## src/rtl/merac_datapath.sv

```systemverilog
// Execution datapath of the merac 8-bit CPU: sixteen-entry register file with two
// write ports and two combinational read ports feeding a combinational ALU.
module merac_datapath #(
  parameter int WIDTH_WORD = 8,
  parameter int WIDTH_SEG  = 4
) (
  input  logic                    clk,
  input  logic                    rst_n,
  input  logic                    we0,
  input  logic [WIDTH_SEG-1:0]    waddr0,
  input  logic [WIDTH_WORD-1:0]   wdata0,
  input  logic                    we1,
  input  logic [WIDTH_SEG-1:0]    waddr1,
  input  logic [WIDTH_WORD-1:0]   wdata1,
  input  logic [WIDTH_SEG-1:0]    raddr0,
  output logic [WIDTH_WORD-1:0]   rdata0,
  input  logic [WIDTH_SEG-1:0]    raddr1,
  output logic [WIDTH_WORD-1:0]   rdata1,
  output logic [2*WIDTH_WORD-1:0] rpair,
  input  logic                    alu_en,
  input  logic [2:0]              alu_func,
  output logic [WIDTH_WORD-1:0]   alu_result,
  output logic                    alu_carry
);

  localparam int NUM_REGS = 2 ** WIDTH_SEG;

  logic [WIDTH_WORD-1:0] regs_q [NUM_REGS];
  logic [WIDTH_WORD-1:0] regs_d [NUM_REGS];
  logic [WIDTH_WORD:0]   sum_s;
  logic [WIDTH_WORD:0]   diff_s;

  // Next register-file contents; port 1 is applied last so it wins a same-index collision.
  always_comb begin
    regs_d = regs_q;
    if (we0) begin
      regs_d[waddr0] = wdata0;
    end else begin
      regs_d[waddr0] = regs_q[waddr0];
    end
    if (we1) begin
      regs_d[waddr1] = wdata1;
    end else begin
      regs_d[waddr1] = regs_d[waddr1];
    end
  end

  // Register storage with synchronous active-low clear that overrides writes.
  always_ff @(posedge clk) begin
    if (!rst_n) begin
      for (int i = 0; i < NUM_REGS; i++) begin
        regs_q[i] <= '0;
      end
    end else begin
      regs_q <= regs_d;
    end
  end

  assign rdata0 = regs_q[raddr0];
  assign rdata1 = regs_q[raddr1];
  assign rpair  = {rdata1, rdata0};

  assign sum_s  = {1'b0, rdata0} + {1'b0, rdata1};
  // The extra MSB of a zero-extended subtraction is exactly the borrow (A < B).
  assign diff_s = {1'b0, rdata0} - {1'b0, rdata1};

  // ALU function decode; reserved codes and alu_en=0 produce zero with no carry.
  always_comb begin
    alu_result = '0;
    alu_carry  = 1'b0;
    if (alu_en) begin
      case (alu_func)
        3'b000: begin
          alu_result = sum_s[WIDTH_WORD-1:0];
          alu_carry  = sum_s[WIDTH_WORD];
        end
        3'b001: begin
          alu_result = diff_s[WIDTH_WORD-1:0];
          alu_carry  = diff_s[WIDTH_WORD];
        end
        3'b010: alu_result = rdata0 | rdata1;
        3'b011: alu_result = ~rdata0;
        3'b100: alu_result = rdata0;
        default: begin
          alu_result = '0;
          alu_carry  = 1'b0;
        end
      endcase
    end else begin
      alu_result = '0;
      alu_carry  = 1'b0;
    end
  end

endmodule

```

## config.mk

```make
export PLATFORM = asap7
export DESIGN_NAME = merac_datapath
export DESIGN_NICKNAME = d
export VERILOG_FILES = /design/src/rtl/merac_datapath.sv
export SDC_FILE = /design/constraint.sdc
export NUM_CORES = 1
export LEC_CHECK = 0
export BUFFER_PORTS_ARGS = -buffer_cell BUFx2_ASAP7_75t_R
export CORE_ASPECT_RATIO = 0.8
export CORE_MARGIN = 2
export CORE_UTILIZATION = 48
export CORNER = BC
export CTS_CLUSTER_SIZE = 16
export DETAILED_ROUTE_END_ITERATION = 8
export HOLD_SLACK_MARGIN = 2.0
export PLACE_DENSITY_LB_ADDON = 0.08
export SLEW_MARGIN = 40
export SYNTH_ARGS = -nofsm -noshare
export SYNTH_HDL_FRONTEND = slang
export SYNTH_SLANG_ARGS = --single-unit
```

## constraint.sdc

```tcl
# times in ps, capacitances in fF
create_clock -name clk -period 475 [get_ports clk]
set_clock_uncertainty 10 [all_clocks]
set_input_delay 95 -clock clk [delete_from_list [all_inputs] [get_ports clk]]
set_output_delay 95 -clock clk [all_outputs]
set_load 1 [all_outputs]
```

==> run metrics, run 1 <==
VDD IR max=6.637 mV; clock tree from TritonCTS=done; violated checks=setup timing; initial core utilization=48.93%; Setup crit end kind=primary output; Most used DFF post-synth=DFFHQNx1_ASAP7_75t_R; cts bufs inserted=17; Initial DRC Count=553; Leak Pwr=142.8 nW; arrival time of data at the critical path endpoint=roughly 400 ps; Max Fanout on Critical Path=18; WP data required=370 ps; final hold vios=0; fraction of post-synthesis cell area in the top cell type by area=25.89%; non-filler cells in the finished layout=1885; library cell with the largest summed area after synthesis=OA211x2_ASAP7_75t_R; number of flip-flops in the largest register=128; count of final setup violators=7; worst hold slack=just over 50 ps; Design Power=1.640 mW; largest net degree at the start of global routing=between 70 and 80; Period Utilization, post-route=106.0%; combined area of all synthesized cells=179.3 um2; horizontal die dimension=around 26 um; class of the tightest hold or removal check=in -> reg; category of the worst setup path launch point=primary input; source-to-sink clock delay at the later pin of the worst-skew pair=70 ps; RSZ-0062 raised after global routing=yes; leading cell types by total area after synthesis=OA211x2_ASAP7_75t_R 26%, DFFHQNx1_ASAP7_75t_R 21%, NAND2x1_ASAP7_75t_R 16%; post-detailed-placement half-perimeter wirelength=between 4 and 5 mm; share of async-settable or async-resettable flops after synthesis=0%; library cells used by synthesis=40; synthesized area per cell=0.1078 um2; Port-buffer cells=80; Top reg by flops=regs_q; cell at the root of the clock tree=BUFx8_ASAP7_75t_R; all-layer global routing usage=roughly 12%; normalized max-slew margin=roughly 63%; crit path setup slack, layout=-28.61 ps; I/O pin count=81; via count of the first global-routing pass=13522; number of search-and-repair iterations in the first detailed-routing pass=4; Regs by FF count=regs_q x128; total power divided by cell area=roughly 8000 nW/um2; instance count after placement with tap cells included=about 1800; hold-fix buffer count after cts=0; count of max-cap constraint violations=0; share of final-layout standard cells stronger than drive strength 1=45.08%; detailed-route wire length per cell=3.047 um; Max Freq=between 1.5 and 2 GHz; Num Clock Sinks=128; transition time at the pin with the least slew margin=119.5 ps; total gr overflow=0; global-route wire length before repair=~8.2 mm; count of nets left with antenna violations after detail routing=0; Syn Nets=roughly 1700; category of the critical setup timing path=in -> out; placer congestion estimate=0.6124; Core Box Area=366.5 um2; DRC violations left=0; DRT Wirelength=5.744 mm; relative area change from synthesis to final layout=12.20%; die area=roughly 550 um2; status=finished, violations left; Synth Warn #=1; post-synthesis sequential element count=between 100 and 150; Worst Setup Slack post-DPL=-48.29 ps; antenna fix cells=0; post-synthesis sequential area ratio=20.81%; drt via density=~8.7; number of max-slew violations in the final report=0; y dimension of the die=21.29 um; H-tree levels=4; cell count after synthesis=1664; post-layout minimum cycle time=503.6 ps; clk buf depth=2; Final Net Count=roughly 1800; routed vias=16357; clock slew at reported path FFs=12 ps; number of core rows=63
==> Yosys cell counts (5+ instances only) <==
cell,instances
MAJx2_ASAP7_75t_R,7
DFFHQNx1_ASAP7_75t_R,128
AO21x1_ASAP7_75t_R,92
BUFx3_ASAP7_75t_R,34
INVx1_ASAP7_75t_R,187
OA21x2_ASAP7_75t_R,43
BUFx6f_ASAP7_75t_R,5
AOI211x1_ASAP7_75t_R,7
AND2x2_ASAP7_75t_R,33
BUFx2_ASAP7_75t_R,134
AND3x1_ASAP7_75t_R,35
OR4x1_ASAP7_75t_R,10
OA211x2_ASAP7_75t_R,398
XNOR2x2_ASAP7_75t_R,6
NAND2x1_ASAP7_75t_R,328
AOI221x1_ASAP7_75t_R,7
AOI21x1_ASAP7_75t_R,5
NOR2x1_ASAP7_75t_R,80
OR2x2_ASAP7_75t_R,6
OR3x1_ASAP7_75t_R,67
==> worst max-delay path, stage by stage <==
cell and delay [ps]:
BUFx2_ASAP7_75t_R 17, BUFx4f_ASAP7_75t_R 21, AND2x2_ASAP7_75t_R 21, AOI221x1_ASAP7_75t_R 12, AO221x1_ASAP7_75t_R 27, AND2x2_ASAP7_75t_R 19, FAx1_ASAP7_75t_R 16, INVx1_ASAP7_75t_R 15
FAx1_ASAP7_75t_R 25, MAJx2_ASAP7_75t_R 23, AO221x1_ASAP7_75t_R 22, AOI211x1_ASAP7_75t_R 15, OR3x1_ASAP7_75t_R 22, AO221x1_ASAP7_75t_R 22, BUFx3_ASAP7_75t_R 14
==> what timing repair did <==
action | 4_1_cts | 5_1_grt
resized for setup | 63 | 9
gates cloned | 5 | 0
setup buffers | 24 | 6
pin swaps | 18 | 10
endpoints found under the setup margin | 7 | 9
==> power breakdown <==
| group | switching [mW] | internal, mW | total (mW) |
|---|---|---|---|
| logic | 0.263 | 0.264 | 0.526 |
| clock network | 0.222 | 0.432 | 0.654 |
| registers | 0.0235 | 0.436 | 0.459 |
==> final timing paths <==
path                                   from            end  slack (ps)  cells past startpoint
worst max register to register   regs_q[49]    regs_q[113]         160                     10
worst max-delay path              raddr1[1]  alu_result[7]         -29                     15
worst min-delay path                  rst_n     regs_q[55]          51                      2
worst min register to register  regs_q[123]    regs_q[123]          57                      3
==> metrics by stage <==
stage	util, %	TNS (ps)	instance area, um2
2_1_floorplan	-	-81.97	180.7
3_3_place_gp	51.03	-260.0	187.0
3_5_place_dp	51.03	-270.3	187.0
4_1_cts	54.62	-166.9	200.2
5_1_grt	54.90	-195.1	201.2
6_report	54.90	-158.4	201.2
==> routing by layer <==
| layer | wire [um] | part of all wire (%) | track usage, % |
|---|---|---|---|
| M7 | 0 | 0 | 0 |
| M6 | 0 | 0 | 0 |
| M5 | 96 | 1.7 | 1.781 |
| M4 | 815 | 14 | 4.751 |
| M3 | 2549 | 44 | 22.10 |
| M2 | 2282 | 40 | 31.24 |
==> placed cells by master (no fill, tap or decap), drive strengths merged <==
master and count:
NOR2 82, BUF 264, INV 196, AOI211 7, AND4 3, NAND3 3, AO22 4, AND3 35
OA222 1, OR4 10, FA 3, DFFHQN 128, MAJ 7, AOI21 5, AO222 1, AO21 92
OA22 2, OR5 2, NOR3 4, AO221 4, AO32 4, OAI22 3, OA211 398, OAI21 3
AOI221 7, AND2 33, OR3 67, CKINVDC 2, AOI22 3, NAND2 328, OA31 2, XNOR2 6
OA33 1, OR2 6, OA21 43
==> cell type report <==
cell class                      instances  area, um2
Clock buffer                           25      6.984
Clock inverter                          7      1.094
Fill cell                            2038      165.3
Inverter                              191      8.544
Multi-Input combinational cell       1169      120.0
Sequential cell                       128      37.37
Tap cell                              126      3.674
Timing Repair Buffer                  239      23.53
==> kinds of logic (layout without fill, tap and decap cells) <==
group	Yosys count	in the layout	synth area share, %
and+or+nand+nor	573	573	28.44
DFF	128	128	20.81
AOI/OAI and AO/OA	580	580	36.87
buffers and inverters	367	462	12.48
adders and majority gates	10	10	0.8537
xor gates and xnor gates	6	6	0.5366
Note: power is estimated with default switching activity, not from simulation.
==> inputs of run 2 (changes only) <==
--- a/config.mk
+++ b/config.mk
@@ -6,12 +6,12 @@
 export NUM_CORES = 1
 export LEC_CHECK = 0
 export BUFFER_PORTS_ARGS = -buffer_cell BUFx2_ASAP7_75t_R
-export CORE_ASPECT_RATIO = 0.8
 export CORE_MARGIN = 2
 export CORE_UTILIZATION = 48
 export CORNER = BC
 export CTS_CLUSTER_SIZE = 16
 export DETAILED_ROUTE_END_ITERATION = 8
+export GPL_TIMING_DRIVEN = 0
 export HOLD_SLACK_MARGIN = 2.0
 export PLACE_DENSITY_LB_ADDON = 0.08
 export SLEW_MARGIN = 40
==> run 2 against run 1 <==
  * The run still ends with setup timing unresolved
  * Core utilization up 0.61 points
  * Clock power down 16%
  * Sequential cell count unchanged
  * Count of clock-buffer cells in the layout stayed put
  * Hold slack worse by 1.5 ps
  * Critical endpoint unchanged
  * Largest cell class unchanged
  * Largest power group unchanged
==> run metrics, run 2 (same netlist as run 1, synthesis figures left out) <==
via count of the first global-routing pass=14111; Leak Pwr=142.1 nW; Setup crit end kind=primary output; largest net degree at the start of global routing=17; DRC violations left=0; clk buf depth=2; global-route wire length before repair=9.183 mm; cell at the root of the clock tree=BUFx4_ASAP7_75t_R; instance count after placement with tap cells included=roughly 1900; Max Freq=approximately 1.9 GHz; Initial DRC Count=599; Max Fanout on Critical Path=9; global-route track usage on M2=32.36%; clock slew at reported path FFs=12 ps; post-detailed-placement half-perimeter wirelength=5.089 mm; Top reg by flops=regs_q; total power divided by cell area=7579 nW/um2; Core Box Area=~360 um2; number of flip-flops in the largest register=~130; routed length on M2=about 2.3 mm; transition time at the pin with the least slew margin=68.43 ps; Num Clock Sinks=128; most utilized layer in the global route result=M2; I/O pin count=81; Design Power=1.528 mW; source-to-sink clock delay at the later pin of the worst-skew pair=66 ps; violated checks=setup timing; Regs by FF count=regs_q x128; y dimension of the die=23.33 um; count of final setup violators=8; count of nets left with antenna violations after detail routing=0; arrival time of data at the critical path endpoint=421 ps; non-filler cells in the finished layout=1939; leading cell type in the layout, fill and taps excluded=OA211x2_ASAP7_75t_R; count of max-cap constraint violations=0; category of the worst setup path launch point=primary input; placer congestion estimate=0.6489; horizontal die dimension=23.33 um; clock tree from TritonCTS=done; detailed-route wire length per cell=3.410 um; normalized max-slew margin=78.61%; number of search-and-repair iterations in the first detailed-routing pass=4; Detail Route M4 WL=1.059 mm; crit path setup slack, layout=-50.93 ps; drt via density=just under 9; total length of routed M3 wires=just over 3 mm; Worst Setup Slack post-DPL=-89.24 ps; DRT Wirelength=roughly 6.6 mm; Port-buffer cells=71; antenna fix cells=0; relative area change from synthesis to final layout=12.46%; WP data required=370 ps; Period Utilization, post-route=110.7%; leading cell types in the layout, fill and taps excluded=398 x OA211x2_ASAP7_75t_R, 323 x NAND2x1_ASAP7_75t_R, 184 x BUFx2_ASAP7_75t_R, 184 x INVx1_ASAP7_75t_R, 128 x DFFHQNx1_ASAP7_75t_R; final hold vios=0; all-layer global routing usage=14.11%; class of the tightest hold or removal check=in -> reg; total gr overflow=0; Layout Utilization=a little under three fifths; RSZ-0062 raised after global routing=yes; VDD IR max=3.760 mV; GR Layer Usage M3=27.61%; H-tree levels=4; number of max-slew violations in the final report=0; M4 routing resource usage after global routing=6.402%; post-layout minimum cycle time=approximately 530 ps; cts bufs inserted=17; category of the critical setup timing path=in -> out; initial core utilization=between 40% and 50%; routed vias=17112; die area=544.2 um2; number of core rows=70; status=finished, violations left; Final Net Count=1829; share of final-layout standard cells stronger than drive strength 1=46.03%
## run 2: changes by cell type in the layout (fill, tap and decap cells not counted), moves of 5 or more
cell                 change
BUFx10_ASAP7_75t_R      +16
BUFx12f_ASAP7_75t_R      +5
BUFx16f_ASAP7_75t_R     -18
BUFx2_ASAP7_75t_R      +114
BUFx3_ASAP7_75t_R       -67
BUFx4f_ASAP7_75t_R       -7
## run 2: metal layers
layer,vias to the layer above,part of all wire [%]
M1,6060,-
M2,9298,35
M3,1577,46
M4,173,16
M5,4,2.4
M6,0,0.030
M7,-,0
## run 2: timing repair
action,4_1_cts,5_1_grt
pin swaps,20,13
resized for setup,46,14
cloned,0,0
hold buffers,0,0
setup buffers,21,11
setup endpoints to repair,8,8
## run 2: path summary, 6_finish.rpt
kind | to | slack [ps] | from | cells past startpoint
worst max-delay path | alu_result[7] | -51 | raddr1[2] | 15
worst min-delay path | regs_q[108] | 49 | wdata1[4] | 2
worst max register to register | regs_q[37] | 148 | regs_q[5] | 12
worst min register to register | regs_q[122] | 57 | regs_q[122] | 3
## run 2: worst max-delay path, cell delays in order
cell                  delay, ps
BUFx2_ASAP7_75t_R            17
INVx1_ASAP7_75t_R            31
OA211x2_ASAP7_75t_R          41
AO221x1_ASAP7_75t_R          23
BUFx3_ASAP7_75t_R            14
AND2x2_ASAP7_75t_R           16
FAx1_ASAP7_75t_R             16
INVx1_ASAP7_75t_R            15
FAx1_ASAP7_75t_R             27
MAJx2_ASAP7_75t_R            27
AO221x1_ASAP7_75t_R          22
AOI211x1_ASAP7_75t_R         14
OR3x1_ASAP7_75t_R            23
AO221x1_ASAP7_75t_R          22
BUFx3_ASAP7_75t_R            14
## run 2: metrics by stage
| step | hold WS, ps | setup TNS [ps] | cell area, um2 |
|---|---|---|---|
| 6_report | 49.17 | -278.2 | 201.7 |
| 5_1_grt | 48.06 | -349.4 | 201.7 |
| 4_1_cts | 48.13 | -287.0 | 199.9 |
| 3_5_place_dp | 56.36 | -513.8 | 190.0 |
| 3_3_place_gp | 56.43 | -499.9 | 190.0 |
| 2_1_floorplan | 55.30 | -81.97 | 180.7 |
## run 2: area by class of cell
type / count / area [um2]
fillers: 2176 / 161.7
multi-input cells: 1169 / 120.0
flip-flops and latches: 128 / 37.32
plain buffers: 176 / 17.15
inverters: 191 / 8.471
repair buffers: 103 / 8.267
clock buffers: 25 / 5.774
well taps: 140 / 4.082
clock inverters: 7 / 0.6124
## run 2: power by group
| part | switching (mW) | total [mW] | internal [mW] |
|---|---|---|---|
| clock network | 0.191 | 0.547 | 0.356 |
| logic | 0.269 | 0.519 | 0.250 |
| registers | 0.0275 | 0.462 | 0.435 |
==> inputs of run 3 (changes only) <==
--- a/config.mk
+++ b/config.mk
@@ -6,10 +6,11 @@
 export NUM_CORES = 1
 export LEC_CHECK = 0
 export BUFFER_PORTS_ARGS = -buffer_cell BUFx2_ASAP7_75t_R
+export CORE_ASPECT_RATIO = 1.2
 export CORE_MARGIN = 2
 export CORE_UTILIZATION = 48
 export CORNER = BC
-export CTS_CLUSTER_SIZE = 16
+export CTS_CLUSTER_SIZE = 10
 export DETAILED_ROUTE_END_ITERATION = 8
 export GPL_TIMING_DRIVEN = 0
 export HOLD_SLACK_MARGIN = 2.0
==> run 3 against run 2 <==
  * The run still ends with setup timing unresolved
  * Sequential cell count unchanged
  * Largest cell class unchanged
  * Wire length is 1.6% higher
  * Hold slack worse by 0.21 ps
  * Die area up 0.12%
  * Critical path type unchanged
==> run metrics, run 3 (same netlist as run 1, synthesis figures left out) <==
sw frac=32.52%; Max Fanout on Critical Path=5; Period Utilization, post-route=110.4%; worst hold slack=48.96 ps; HP Start=wdata1[1]; crit path setup slack, layout=-49.25 ps; H-tree levels=4; routed vias=approximately 17000; leading cell types in the layout, fill and taps excluded=398 x OA211x2_ASAP7_75t_R, 324 x NAND2x1_ASAP7_75t_R, 179 x INVx1_ASAP7_75t_R, 176 x BUFx2_ASAP7_75t_R, 126 x DFFHQNx1_ASAP7_75t_R; Initial DRC Count=604; arrival time of data at the critical path endpoint=419 ps; detailed-route wire length per cell=3.396 um; cell with the largest stage delay on the worst path=AO221x2_ASAP7_75t_R; capturing point of the worst reg2reg path=regs_q[37]; relative contribution of combinational cells to total power=35.4%; DRC violations left=0; total power divided by cell area=7389 nW/um2; startpoint of the most critical register-to-register path=regs_q[21]; Top reg by flops=regs_q; violated checks=setup timing; net switching power of the design=0.4920 mW; Crit path largest cell delay=31 ps; initial core utilization=49.15%; internal power summed over all cells=1.021 mW; number of max-slew violations in the final report=0; total gr overflow=0; routed length on M2=2.217 mm; WP data required=370 ps; transition time at the pin with the least slew margin=about 72 ps; post-layout minimum cycle time=524.2 ps; cts bufs inserted=17; cell family with the largest share of critical-path delay=compound AO/OA/AOI/OAI gates; category of the critical setup timing path=in -> out; Endpoint, Worst Hold=regs_q[105]; y dimension of the die=25.17 um; Max Freq=1.907 GHz; count of final setup violators=7; VDD IR max=2.791 mV; R2R depth=12; category of the worst setup path launch point=primary input; Final Net Count=1854; status=finished, violations left; number of stages on the worst hold path=2; clk buf depth=2; normalized max-slew margin=77.62%; relative area change from synthesis to final layout=14.17%; class of the tightest hold or removal check=in -> reg; Regs by FF count=regs_q x128; Num Clock Sinks=128; die area=544.8 um2; via count of the first global-routing pass=14339; global-route wire length before repair=9.170 mm; WP buf/inv=5; number of search-and-repair iterations in the first detailed-routing pass=5; count of nets left with antenna violations after detail routing=0; DRT Wirelength=roughly 6.7 mm; post-detailed-placement half-perimeter wirelength=5.171 mm; series of cell instances along the critical path=BUFx3 > INVx3 > BUFx6f > OA211x2 > OR3x1 > AO221x2 > AND2x2 > FAx1 > INVx1 > FAx1 > MAJx2 > AO221x1 > AOI211x1 > OR3x1 > AO221x1 > BUFx3; number of core rows=77; drt via density=slightly below 9; count of max-cap constraint violations=0; number of flip-flops in the largest register=128; placer congestion estimate=0.6771; instance count after placement with tap cells included=between 1500 and 2000; Setup crit end kind=primary output; antenna fix cells=0; Detail Route M4 WL=835 um; cell at the root of the clock tree=BUFx4_ASAP7_75t_R; clock group share of total power=34.2%; all-layer global routing usage=14.07%; clock slew at reported path FFs=12 ps; RSZ-0062 raised after global routing=yes; clock tree from TritonCTS=done; Worst Setup Slack post-DPL=-98.95 ps; leading cell type in the layout, fill and taps excluded=OA211x2_ASAP7_75t_R; DR top layer=M6; setup slack, reg-to-reg=155 ps; Port-buffer cells=71; I/O pin count=81; total length of routed M3 wires=3.264 mm; source-to-sink clock delay at the later pin of the worst-skew pair=around 67 ps; largest net degree at the start of global routing=17; final hold vios=0; Sequential Power Share=30.5%; Core Box Area=364.9 um2; horizontal die dimension=21.64 um; non-filler cells in the finished layout=slightly below 2000; Leak Pwr=approximately 140 nW; share of final-layout standard cells stronger than drive strength 1=between 40% and 50%
==> run 3: final cells by class <==
cell class              count  area [um2]
plain buffers             175       17.42
clock buffers              23       5.220
clock inverters             9      0.7436
fillers                  2055       160.1
inverters                 191       8.602
multi-input cells        1169       120.1
flip-flops and latches    128       37.35
well taps                 154       4.491
repair buffers            129       10.85
==> run 3: how the worst max path moves through the flow <==
stage / startpoint / to / slack [ps] / cells past startpoint
finish: raddr1[1] / alu_result[7] / -49 / 16
global route: raddr1[0] / alu_result[7] / -56 / 17
CTS: raddr1[0] / alu_result[7] / -48 / 17
detailed placement: raddr0[1] / alu_result[5] / -99 / 17
global placement: raddr0[1] / alu_result[5] / -99 / 17
floorplan: raddr0[0] / alu_result[7] / -28 / 16
==> run 3: through the flow <==
stage	total power, mW	setup TNS (ps)	area (um2)	utilization [%]
2_1_floorplan	0.8619	-81.97	180.7	-
3_3_place_gp	0.9578	-591.5	190.4	52.19
3_5_place_dp	0.9596	-592.7	190.4	52.19
4_1_cts	1.489	-324.8	201.2	55.15
5_1_grt	1.539	-312.7	204.7	56.11
6_report	1.513	-269.8	204.7	56.11
==> run 3: timing repair <==
action	CTS	global route
endpoints found under the setup margin	8	10
gates resized for setup	54	41
gates cloned	1	2
setup buffers	33	27
hold buffers	0	0
pin swaps	16	31
==> run 3: per-layer routing <==
layer  global-route usage (%)  vias up
M7                          0        -
M2                      30.09     9223
M5                      5.145        6
M4                      3.924      258
M1                          -     6109
M6                          0        0
M3                      29.09     1608
==> run 3: power groups by stage <==
stage          registers [mW]  clock network (mW)  logic, mW
2_1_floorplan           0.465                   0      0.397
3_3_place_gp            0.472                   0      0.486
3_5_place_dp            0.472                   0      0.487
4_1_cts                 0.460               0.516      0.512
5_1_grt                 0.461               0.529      0.549
6_report                0.461               0.517      0.535
